File: config.mk
export PLATFORM = ihp-sg13g2
export DESIGN_NAME = sccb_responder_flat
export DESIGN_NICKNAME = d
export VERILOG_FILES = /design/src/rtl/sccb_responder_if.sv /design/src/rtl/sccb_responder.sv /design/src/flat_wrapper.sv
export SDC_FILE = /design/constraint.sdc
export NUM_CORES = 1
export LEC_CHECK = 0
export ABC_CLOCK_PERIOD_IN_PS = 1290
export BUFFER_PORTS_ARGS = -buffer_cell sg13g2_buf_2
export CORE_UTILIZATION = 30
export CTS_BUF_LIST = sg13g2_buf_8 sg13g2_buf_16
export DETAILED_ROUTE_END_ITERATION = 8
export SYNTH_ARGS = -nofsm -noshare
export SYNTH_HDL_FRONTEND = slang
export SYNTH_SLANG_ARGS = --single-unit
File: constraint.sdc
create_clock -name XCLK -period 1.29 [get_ports XCLK]
set_input_delay 0.1935 -clock XCLK [delete_from_list [all_inputs] [get_ports XCLK]]
set_output_delay 0.1935 -clock XCLK [all_outputs]
set_load 0.1 [all_outputs]
File: src/rtl/sccb_responder_if.sv
`default_nettype none
// ============================================================================
//  Module   : sccb_responder_if
//  Brief    : SCCB pad signals plus byte-wide register port of the responder.
//  Revision : 1.0
// ============================================================================
interface sccb_responder_if;
    logic       SIO_C;
    logic       SIO_D_IN;
    logic       SIO_D_OUT;
    logic       SIO_D_OE;
    logic [7:0] reg_addr;
    logic [7:0] reg_wdata;
    logic       reg_we;
    logic       reg_re;
    logic [7:0] reg_rdata;
    logic       busy;

    modport slave (
        input  SIO_C, SIO_D_IN, reg_rdata,
        output SIO_D_OUT, SIO_D_OE, reg_addr, reg_wdata, reg_we, reg_re, busy
    );

    modport master (
        output SIO_C, SIO_D_IN, reg_rdata,
        input  SIO_D_OUT, SIO_D_OE, reg_addr, reg_wdata, reg_we, reg_re, busy
    );
endinterface
`default_nettype wire

File: src/rtl/sccb_responder.sv
`default_nettype none
// ============================================================================
//  Module   : sccb_responder
//  Brief    : Camera-side SCCB responder: 3/2-phase writes and 2-phase reads.
//  Revision : 1.0
// ============================================================================
module sccb_responder #(
    parameter logic [7:0] DEV_ID      = 8'h42,
    parameter int         SYNC_STAGES = 2
) (
    input  wire logic          XCLK,
    input  wire logic          RST,
    sccb_responder_if.slave    bus
);

    typedef enum logic [2:0] {
        S_IDLE   = 3'd0,
        S_ID     = 3'd1,
        S_SUB    = 3'd2,
        S_WDAT   = 3'd3,
        S_RDAT   = 3'd4,
        S_IGNORE = 3'd5
    } state_t;

    logic [SYNC_STAGES-1:0] r_c_sync;
    logic [SYNC_STAGES-1:0] r_d_sync;
    logic                   r_c_prev;
    logic                   r_d_prev;

    state_t     r_state;
    logic [3:0] r_bit_cnt;
    logic [7:0] r_shift;
    logic [7:0] r_tx;
    logic       r_oe;
    logic       r_out;
    logic [7:0] r_addr;
    logic [7:0] r_wdata;
    logic       r_we;
    logic       r_re;
    logic       r_busy;

    logic w_c;
    logic w_d;
    logic w_start;
    logic w_stop;
    logic w_scl_r;
    logic w_scl_f;

    // Sync flops idle high so reset release never fabricates a bus event.
    always_ff @(posedge XCLK or posedge RST) begin
        if (RST) begin
            r_c_sync <= '1;
            r_d_sync <= '1;
            r_c_prev <= 1'b1;
            r_d_prev <= 1'b1;
        end else begin
            r_c_sync <= {r_c_sync[SYNC_STAGES-2:0], bus.SIO_C};
            r_d_sync <= {r_d_sync[SYNC_STAGES-2:0], bus.SIO_D_IN};
            r_c_prev <= r_c_sync[SYNC_STAGES-1];
            r_d_prev <= r_d_sync[SYNC_STAGES-1];
        end
    end

    assign w_c     = r_c_sync[SYNC_STAGES-1];
    assign w_d     = r_d_sync[SYNC_STAGES-1];
    assign w_start = w_c &  r_c_prev &  r_d_prev & ~w_d;
    assign w_stop  = w_c &  r_c_prev & ~r_d_prev &  w_d;
    assign w_scl_r = w_c & ~r_c_prev;
    assign w_scl_f = ~w_c & r_c_prev;

    always_ff @(posedge XCLK or posedge RST) begin
        if (RST) begin
            r_state   <= S_IDLE;
            r_bit_cnt <= 4'd0;
            r_shift   <= 8'h00;
            r_tx      <= 8'h00;
            r_oe      <= 1'b0;
            r_out     <= 1'b1;
            r_addr    <= 8'h00;
            r_wdata   <= 8'h00;
            r_we      <= 1'b0;
            r_re      <= 1'b0;
            r_busy    <= 1'b0;
        end else begin
            r_we <= 1'b0;
            r_re <= 1'b0;
            if (r_re) begin
                r_tx <= bus.reg_rdata;
            end

            if (w_start) begin
                r_state   <= S_ID;
                r_bit_cnt <= 4'd0;
                r_busy    <= 1'b1;
                r_oe      <= 1'b0;
                r_out     <= 1'b1;
            end else if (w_stop) begin
                r_state   <= S_IDLE;
                r_bit_cnt <= 4'd0;
                r_busy    <= 1'b0;
                r_oe      <= 1'b0;
                r_out     <= 1'b1;
            end else begin
                case (r_state)
                    S_ID, S_SUB, S_WDAT: begin
                        if (w_scl_r) begin
                            if (r_bit_cnt != 4'd8) begin
                                r_shift   <= {r_shift[6:0], w_d};
                                r_bit_cnt <= r_bit_cnt + 4'd1;
                            end else begin
                                // X bit: the completed byte is acted on here.
                                r_bit_cnt <= 4'd0;
                                case (r_state)
                                    S_ID: begin
                                        if (r_shift == {DEV_ID[7:1], 1'b0}) begin
                                            r_state <= S_SUB;
                                        end else if (r_shift == {DEV_ID[7:1], 1'b1}) begin
                                            r_state <= S_RDAT;
                                            r_re    <= 1'b1;
                                        end else begin
                                            r_state <= S_IGNORE;
                                        end
                                    end
                                    S_SUB: begin
                                        r_addr  <= r_shift;
                                        r_state <= S_WDAT;
                                    end
                                    default: begin
                                        r_wdata <= r_shift;
                                        r_we    <= 1'b1;
                                        r_state <= S_IGNORE;
                                    end
                                endcase
                            end
                        end
                    end
                    S_RDAT: begin
                        // bit_cnt counts bits the master has sampled; 8 means X is next.
                        if (w_scl_f) begin
                            if (r_bit_cnt != 4'd8) begin
                                r_oe  <= 1'b1;
                                r_out <= r_tx[7];
                                r_tx  <= {r_tx[6:0], 1'b0};
                            end else begin
                                r_oe  <= 1'b0;
                                r_out <= 1'b1;
                            end
                        end else if (w_scl_r) begin
                            if (r_bit_cnt == 4'd8) begin
                                r_state   <= S_IGNORE;
                                r_bit_cnt <= 4'd0;
                            end else begin
                                r_bit_cnt <= r_bit_cnt + 4'd1;
                            end
                        end
                    end
                    S_IGNORE: begin
                        r_oe  <= 1'b0;
                        r_out <= 1'b1;
                    end
                    default: begin
                        r_state <= S_IDLE;
                        r_oe    <= 1'b0;
                        r_out   <= 1'b1;
                    end
                endcase
            end
        end
    end

    assign bus.SIO_D_OE  = r_oe;
    assign bus.SIO_D_OUT = r_out;
    assign bus.reg_addr  = r_addr;
    assign bus.reg_wdata = r_wdata;
    assign bus.reg_we    = r_we;
    assign bus.reg_re    = r_re;
    assign bus.busy      = r_busy;

endmodule
`default_nettype wire
File: src/flat_wrapper.sv
// flat-port wrapper written by rule: the top's interface ports become plain ports
module sccb_responder_flat 
#(
    parameter logic [7:0] DEV_ID      = 8'h42,
    parameter int         SYNC_STAGES = 2
)
  (XCLK, RST, bus_SIO_C, bus_SIO_D_IN, bus_reg_rdata, bus_SIO_D_OUT, bus_SIO_D_OE, bus_reg_addr, bus_reg_wdata, bus_reg_we, bus_reg_re, bus_busy);
  sccb_responder_if bus_i ();
  input  wire logic XCLK;
  input  wire logic RST;
  input wire logic [$bits(bus_i.SIO_C)-1:0] bus_SIO_C;
  input wire logic [$bits(bus_i.SIO_D_IN)-1:0] bus_SIO_D_IN;
  input wire logic [$bits(bus_i.reg_rdata)-1:0] bus_reg_rdata;
  output wire logic [$bits(bus_i.SIO_D_OUT)-1:0] bus_SIO_D_OUT;
  output wire logic [$bits(bus_i.SIO_D_OE)-1:0] bus_SIO_D_OE;
  output wire logic [$bits(bus_i.reg_addr)-1:0] bus_reg_addr;
  output wire logic [$bits(bus_i.reg_wdata)-1:0] bus_reg_wdata;
  output wire logic [$bits(bus_i.reg_we)-1:0] bus_reg_we;
  output wire logic [$bits(bus_i.reg_re)-1:0] bus_reg_re;
  output wire logic [$bits(bus_i.busy)-1:0] bus_busy;
  assign bus_i.SIO_C = bus_SIO_C;
  assign bus_i.SIO_D_IN = bus_SIO_D_IN;
  assign bus_i.reg_rdata = bus_reg_rdata;
  assign bus_SIO_D_OUT = bus_i.SIO_D_OUT;
  assign bus_SIO_D_OE = bus_i.SIO_D_OE;
  assign bus_reg_addr = bus_i.reg_addr;
  assign bus_reg_wdata = bus_i.reg_wdata;
  assign bus_reg_we = bus_i.reg_we;
  assign bus_reg_re = bus_i.reg_re;
  assign bus_busy = bus_i.busy;
  sccb_responder #(.DEV_ID(DEV_ID), .SYNC_STAGES(SYNC_STAGES)) u_core (.XCLK(XCLK), .RST(RST), .bus(bus_i));
endmodule
==> results.md, run 1 <==
- Compared with the post-synthesis result, the final layout area differs by 16.33%.
- Clock-pin slew was measured on the worst setup and hold paths at around 0.030 ns.
- Across every metal layer, demand over resource in global routing totals 0.03888.
- The final hold violation count was 0.
- The area of the core region is ~12,000 sq um.
- In the routed design, unresolved DRC markers number 0.
- In the synthesized netlist the dominant register cell turns out to be sg13g2_dfrbpq_1.
- The per-cell via count in the routed design is approximately 5.9.
- The critical path is of the register to register type.
- The clock tree from TritonCTS is done.
- The die covers approximately 22,000 sq um.
- For this design, the CTS-stage hold fixing added 0 buffers.
- The post-place instance area is ~4300 sq um.
- Of the total synthesized cell area, the portion taken by AND, OR, NAND and NOR gates is 0.1586.
- The most numerous cell in the Yosys netlist is sg13g2_dfrbpq_1.
- For this design the static power due to leakage is 521.3 nW.
- Counting every net in the synthesized netlist gives 200.
- The mean post-synth cell area is 20.75 sq um.
- The die is around 150 um tall.
- The final weighted congestion in routability-driven placement is around 0.47.
- The maximum level of the CTS H-tree is 3.
- In the synthesized netlist, the cells that appear most often are sg13g2_dfrbpq_1, sg13g2_mux2_1, sg13g2_a21oi_1, sg13g2_nor2b_1, sg13g2_nand2_1.
- The share of synthesized area in the top cell type comes to 0.6279.
- VDD sags by at most 4.697 mV.
- In this run the count of I/O pins placed on the die edge is 33.
- Data arrives at the worst endpoint at approximately 1.2 ns.
- The worst min-delay path category is input port to register.
- The required time of the critical path is 1.35 ns.
- The aggregate routed wire length is approximately 6.0 mm.
- The synthesized instance count is roughly 190.
- The HPWL reported at the end of detailed placement is between 4 and 5 mm.
- STA classifies the critical path endpoint as a register.
- For this run, the number of Yosys warnings is 1.
- The dominant cell type by count on the critical path is sg13g2_nor2_2.
- The initial antenna violation count is 0.
- The shortest clock period the worst path allows after layout is 1.179 ns.
- At the later pin of the worst-skew pair, clock insertion delay measures approximately 0.17 ns.
- Setup violations remaining at the end of the flow were counted as 0.
- The slew at the pin closest to its max-slew limit is roughly 0.27 ns.
- The combinational family with the most area after synthesis is simple AND/OR/NAND/NOR gates.
- The number of nets in the layout is 256.
- The number of max-slew violations in the final report was 0.
- Dividing the detail-routed wire length by the instance count gives 24.08 um.
- The detailed router's first-iteration violation count is roughly 100.
- The first global-routing pass estimated around 9.4 mm of wire.
- Once detail routing completed, the nets flagged for antenna violations numbered 0.
- The maximum clock insertion buffer count is 2.
- The compound-cell area share of the yosys netlist came to 0.06511.
- The max-fanout violation count is 0.
- Setup repair after global routing left no endpoint under its margin.
- In this run the tightest slew margin relative to its limit is 0.8943.
- In the finished design, the share of the clock period the worst path needs comes to 0.9137.
- The setup clock skew after layout is 0.001718 ns.
- The total power density per cell area is ~770 nW/um^2.
- Summed over all failing endpoints, the final setup total negative slack is 0 ns.
- The cell area that synthesis handed to floorplanning was 3901 sq um.
- The largest net degree at the start of global routing is 9.
- The synthesized netlist contains 25 unique library cells.
- The die is about 150 um wide.
- The via count of the first global-routing pass is between 1,500 and 2,000.
- The flow ran to the end, and the final reports show no timing, DRC or antenna violations.
- The slowest cell on the critical path is sg13g2_dfrbpq_1.
- Of the cells placed in the final design, the portion with a size suffix greater than 1 is 0.2056.
- The cell accounting for the most synthesized area is sg13g2_dfrbpq_1.
- 0 antenna diodes ended up in the layout.
- During tapcell insertion the tool placed 0 well taps.
- The maximum net fanout on the critical path is 5.
- The first TritonRoute pass finished after 4 iterations.
- Of the total synthesized cell area, the portion taken by XOR and XNOR cells is 0.01116.
- The worst setup path is launched from a register.
- The initial standard-cell utilization of the core is 0.3128.
- For this run, the slowest stage of the critical path takes ~0.21 ns.
- The signal on the critical path passes through nor2_2, nand3_1, nor2_2, nand4_1, buf_1, mux2_1.
- The finished cells cover approximately 4500 sq um.
- The number of setup buffers added after CTS is 0.
- The number of buffers inserted by port buffering is 32.
- The register bit count reported by yosys is 50.
- The floorplan row count is 29.
- The clock root buffer is sg13g2_buf_8.
- Of the post-synthesis cell area, the part taken by muxes is 0.1023.
- The total CTS buffers is 9.
- Sorting the synthesized cells by area gives the leading types as sg13g2_dfrbpq_1, sg13g2_mux2_1, sg13g2_a21oi_1.
- Derived from the worst setup path, the maximum achievable clock frequency is between 800 and 900 MHz.
- The number of gates resized after CTS is 0.
- The clock sink count is 50.
- The count of max-cap constraint violations is 0.
- For this block, the via count after detailed routing is 1,466.
- The remaining global-route overflow is 0.
- The register area share after synthesis is 0.6279.
## power by group
| group | total, mW | internal (mW) | switching (mW) |
|---|---|---|---|
| sequential | 2.35 | 2.25 | 0.101 |
| clock | 0.895 | 0.527 | 0.368 |
| combinational | 0.244 | 0.113 | 0.131 |
## layout make-up
type / instances / area, sq um
repair buffers: 53 / 468.1
clock buffers: 9 / 212.3
fillers: 778 / 7933
clock inverters: 6 / 32.66
flip-flops and latches: 50 / 2449
inverters: 10 / 59.88
multi-input cells: 120 / 1315
## state kept, by name (all words and copies together), names as in the netlist
name                  count
u_core.bus.reg_addr       8
u_core.bus.reg_wdata      8
u_core.r_shift            8
u_core.r_tx               8
u_core.r_bit_cnt          4
u_core.r_state            3
u_core.r_c_sync           2
u_core.r_d_sync           2
u_core.bus.SIO_D_OE       1
u_core.bus.SIO_D_OUT      1
u_core.bus.busy           1
u_core.bus.reg_re         1
u_core.bus.reg_we         1
u_core.r_c_prev           1
u_core.r_d_prev           1
## metal layers
metal   track usage  wire length, um
Metal3      0.06958             2911
Metal2      0.08756             2949
Metal5            0                0
Metal4            0              109
## kinds of logic after synthesis
kind of cell    after synthesis
compound gates               27
flops                        50
buf+inv                      18
mux                          22
simple gates                 68
xor+xnor                      3
## worst max-delay path: cells and delay by family (launching register included)
| family | cells | cell delay [ns] |
|---|---|---|
| DFF | 1 | 0.21 |
| muxes | 1 | 0.16 |
| buffers and inverters | 1 | 0.17 |
| and+or+nand+nor | 4 | 0.52 |
## final timing paths
path                                                  from  cells after the start                                   to  slack [ns]
setup / recovery           u_core.r_bit_cnt[1]$_DFFE_PP0P_                      6  u_core.bus.reg_wdata[2]$_DFFE_PP0P_        0.11
hold / removal                                bus_SIO_D_IN                      2         u_core.r_d_sync[0]$_DFF_PP1_        0.13
setup reg to reg           u_core.r_bit_cnt[1]$_DFFE_PP0P_                      6  u_core.bus.reg_wdata[2]$_DFFE_PP0P_        0.11
hold reg to reg               u_core.r_c_sync[0]$_DFF_PP1_                      0         u_core.r_c_sync[1]$_DFF_PP1_        0.19
max in group asynchronous                              RST                      4  u_core.bus.reg_wdata[1]$_DFFE_PP0P_        0.57
min in group asynchronous                              RST                      2         u_core.r_d_sync[0]$_DFF_PP1_        0.33
## cells in the final DEF (no fill, tap or decap), types with 10 or more instances in the layout
cell             count
sg13g2_nand2_1      11
sg13g2_buf_1        15
sg13g2_nor2_1       10
sg13g2_inv_1        15
sg13g2_buf_2        37
sg13g2_buf_8        10
sg13g2_dfrbpq_1     50
sg13g2_nor2b_1      12
sg13g2_a21oi_1      17
sg13g2_mux2_1       22
## through the flow
| step | util | hold WS [ns] | instances | setup WS (ns) | total power, mW |
|---|---|---|---|---|---|
| floorplan | - | 0.1836 | 188 | 0.01408 | 2.528 |
| global placement | 0.3442 | 0.1854 | 233 | 0.1752 | 2.606 |
| detailed placement | 0.3442 | 0.1842 | 233 | 0.1298 | 2.619 |
| CTS | 0.3639 | 0.1171 | 248 | 0.1238 | 3.518 |
| global route | 0.3639 | 0.1169 | 248 | 0.01688 | 3.619 |
| finish | 0.3639 | 0.1252 | 248 | 0.1113 | 3.493 |
(Power assumes the default switching activity.)
==> inputs of run 2 (changes only) <==
--- a/config.mk
+++ b/config.mk
@@ -7,9 +7,10 @@
 export LEC_CHECK = 0
 export ABC_CLOCK_PERIOD_IN_PS = 1290
 export BUFFER_PORTS_ARGS = -buffer_cell sg13g2_buf_2
-export CORE_UTILIZATION = 30
+export CORE_UTILIZATION = 50
 export CTS_BUF_LIST = sg13g2_buf_8 sg13g2_buf_16
 export DETAILED_ROUTE_END_ITERATION = 8
+export PLACE_DENSITY = 0.76
 export SYNTH_ARGS = -nofsm -noshare
 export SYNTH_HDL_FRONTEND = slang
 export SYNTH_SLANG_ARGS = --single-unit
==> results.md, run 2 (same netlist as run 1, synthesis figures left out) <==
- The total routing usage reported by global routing is 0.05487.
- The clock reaches the later pin of the worst-skew pair after between 0.15 and 0.2 ns.
- The share of total power dissipated in sequential elements is 0.673.
- The top routing layer in use is Metal4.
- The die width is 123.3 um.
- The flow ran to the end, and the final reports show no timing, DRC or antenna violations.
- The net switching power is about 0.60 mW.
- In the final design database the tool counted roughly 260 nets.
- In this run the worst hold path is classified as input port to register.
- The kind of capture point of the worst setup path is a register.
- Setup repair after global routing left no endpoint under its margin.
- In the layout the commonest cells are sg13g2_dfrbpq_1, sg13g2_buf_2, sg13g2_mux2_1.
- The library cell used most frequently in the layout, excluding fill and tap cells, is sg13g2_dfrbpq_1.
- The initial antenna violation count is 0.
- Detailed routing placed a total of 2.641 mm of wire on Metal3.
- The tool flagged a number of max-cap violations equal to 0.
- The number of placed I/O pins is 33.
- The congestion estimate from routability-driven global placement came to between 0.4 and 0.5.
- The clock tree from TritonCTS is done.
- From synthesis to final layout, the design area changed by 17.58%.
- The number of setup violations in the final report is 0.
- The number of tap cells inserted is 0.
- Global routing finished with a remaining overflow of 0.
- The per-cell via count in the routed design is 5.739.
- Of the available clock period, the critical path in the final layout requires 0.9050.
- Once detailed placement completed, the half-perimeter wirelength came to around 4.3 mm.
- For this design, the CTS-stage hold fixing added 0 buffers.
- Between clock sinks in the finished design, the worst skew comes to ~0.0037 ns.
- The share of total power dissipated in the clock network is 0.257.
- The filler cells instantiated in the layout total approximately 360.
- The floorplan row count is 22.
- The max-fanout violation count was 0.
- For this configuration, the core starts out at a cell density of 0.5340.
- The worst setup path is launched from a register.
- The total CTS buffers is 9.
- The final hold violation count is 0.
- The H-tree was split into 3 levels.
- The count of TritonRoute iterations in the first routing pass is 4.
- Of the cells placed in the final design, the portion with a size suffix greater than 1 is 0.1976.
- Of the total power, combinational logic draws 0.070.
- The total power density per cell area is 763.1 nW/um^2.
- The floorplan step set the die height to between 100 and 150 um.
- The clock root buffer is sg13g2_buf_8.
- The maximum clock insertion buffer count is 2.
- The smallest clock period supported by the final layout is computed as 1.167 ns.
- The type of the setup path with the least slack is register to register.
- The required time of the critical path is approximately 1.3 ns.
- The number of buffers inserted by port buffering is 32.
- Headroom to the max-slew limit came out at 0.8901.
- The number of antenna repair diodes is 0.
- The first routing iteration left 90 violations.
- The maximum clock rate is 856.6 MHz.
- The antenna violation net count after detailed routing is 0.
- The detailed-routed wire length on Metal4 is ~48 um.
- The wire length of the first global-routing pass is 9.367 mm.
- The region available for standard cell placement spans about 7300 sq um.
- The internal power of the cells totals roughly 2.9 mW.
- Wires add up to 5.667 mm.
- The largest net degree at the start of global routing is 9.
- The maximum vdd ir drop is 6.288 mV.
- The cell leakage power is roughly 200 nW.
- Across all layers, the routed design uses ~1,500 vias.
- Data on the critical path arrives at its endpoint at ~1.2 ns.
- The number of max-slew violations in the final report is 0.
- The total negative slack for setup checks is 0 ns.
- The clock sink count is 50.
- The via count of the first global-routing pass is roughly 1,500.
- Dividing the detail-routed wire length by the instance count gives 22.40 um.
- The post-layout total power is 3.500 mW.
- After clock tree synthesis, the clock-pin slew on the worst setup and hold paths is ~0.03 ns.
- After detailed routing, the number of remaining DRC violations is 0.
- The flop-to-flop setup slack is around 0.12 ns.
- The detailed-routing wirelength on Metal2 is roughly 3 mm.
- Of the total power, the share spent switching nets is 0.1728.
- The slew at the pin closest to its max-slew limit is approximately 0.28 ns.
- The area of the die is about 15,000 sq um.
- The maximum net fanout on the critical path is 5.
## run 2: cell types whose count changed in the layout (fill, tap and decap cells not counted), sizes merged
cell  before  now
buf       62   67
## run 2: what timing repair did
item	4_1_cts	5_1_grt
gates resized for setup	0	1
setup endpoints to repair	0	12
setup buffers	0	4
## run 2: worst paths after layout
kind / startpoint / end / cells after the start
setup reg to reg: u_core.r_bit_cnt[1]$_DFFE_PP0P_ / u_core.bus.reg_wdata[3]$_DFFE_PP0P_ / 6
min in group asynchronous: RST / u_core.r_c_sync[1]$_DFF_PP1_ / 2
max in group asynchronous: RST / u_core.bus.reg_wdata[0]$_DFFE_PP0P_ / 4
setup / recovery: u_core.r_bit_cnt[1]$_DFFE_PP0P_ / u_core.bus.reg_wdata[3]$_DFFE_PP0P_ / 6
hold reg to reg: u_core.r_c_sync[0]$_DFF_PP1_ / u_core.r_c_sync[1]$_DFF_PP1_ / 0
hold / removal: bus_SIO_C / u_core.r_c_sync[0]$_DFF_PP1_ / 2
## run 2: metrics by stage
stage               instances  setup WS, ns  area, sq um    util  hold slack, ns
floorplan                 188       0.01408         3901       -          0.1836
global placement          234        0.1242         4311  0.5902          0.1847
detailed placement        234       0.06214         4311  0.5902          0.1863
CTS                       249       0.04119         4556  0.6237          0.1116
global route              253      0.003507         4587  0.6279          0.1036
finish                    253        0.1226         4587  0.6279          0.1241
## run 2: area by class of cell
type,count,area [sq um],area share
sequential,50,2449,0.5340
clock buffer,9,212.3,0.04628
inverter,10,59.88,0.01305
multi-input combinational,120,1315,0.2868
timing repair buffer,58,517.1,0.1127
clock inverter,6,32.66,0.007120
## run 2: power by group through the flow
stage / Clock (mW) / Sequential [mW] / Combinational (mW)
global route: 0.985 / 2.37 / 0.274
global placement: 0 / 2.37 / 0.239
finish: 0.899 / 2.36 / 0.246
detailed placement: 0 / 2.37 / 0.246
floorplan: 0 / 2.36 / 0.163
CTS: 0.924 / 2.35 / 0.247
## run 2: metal layers
| layer | global-route usage | vias to the layer above |
|---|---|---|
| Metal3 | 0.09293 | 8 |
| Metal5 | 0 | - |
| Metal4 | 0 | 0 |
| Metal1 | - | 815 |
| Metal2 | 0.1311 | 629 |
## run 2: critical path, cell delays in order, from the launching register on
cell and delay, ns:
sg13g2_dfrbpq_1 0.21, sg13g2_nor2_2 0.09, sg13g2_nand3_1 0.16, sg13g2_nor2_2 0.12, sg13g2_nand4_1 0.16, sg13g2_buf_1 0.15
sg13g2_mux2_1 0.15
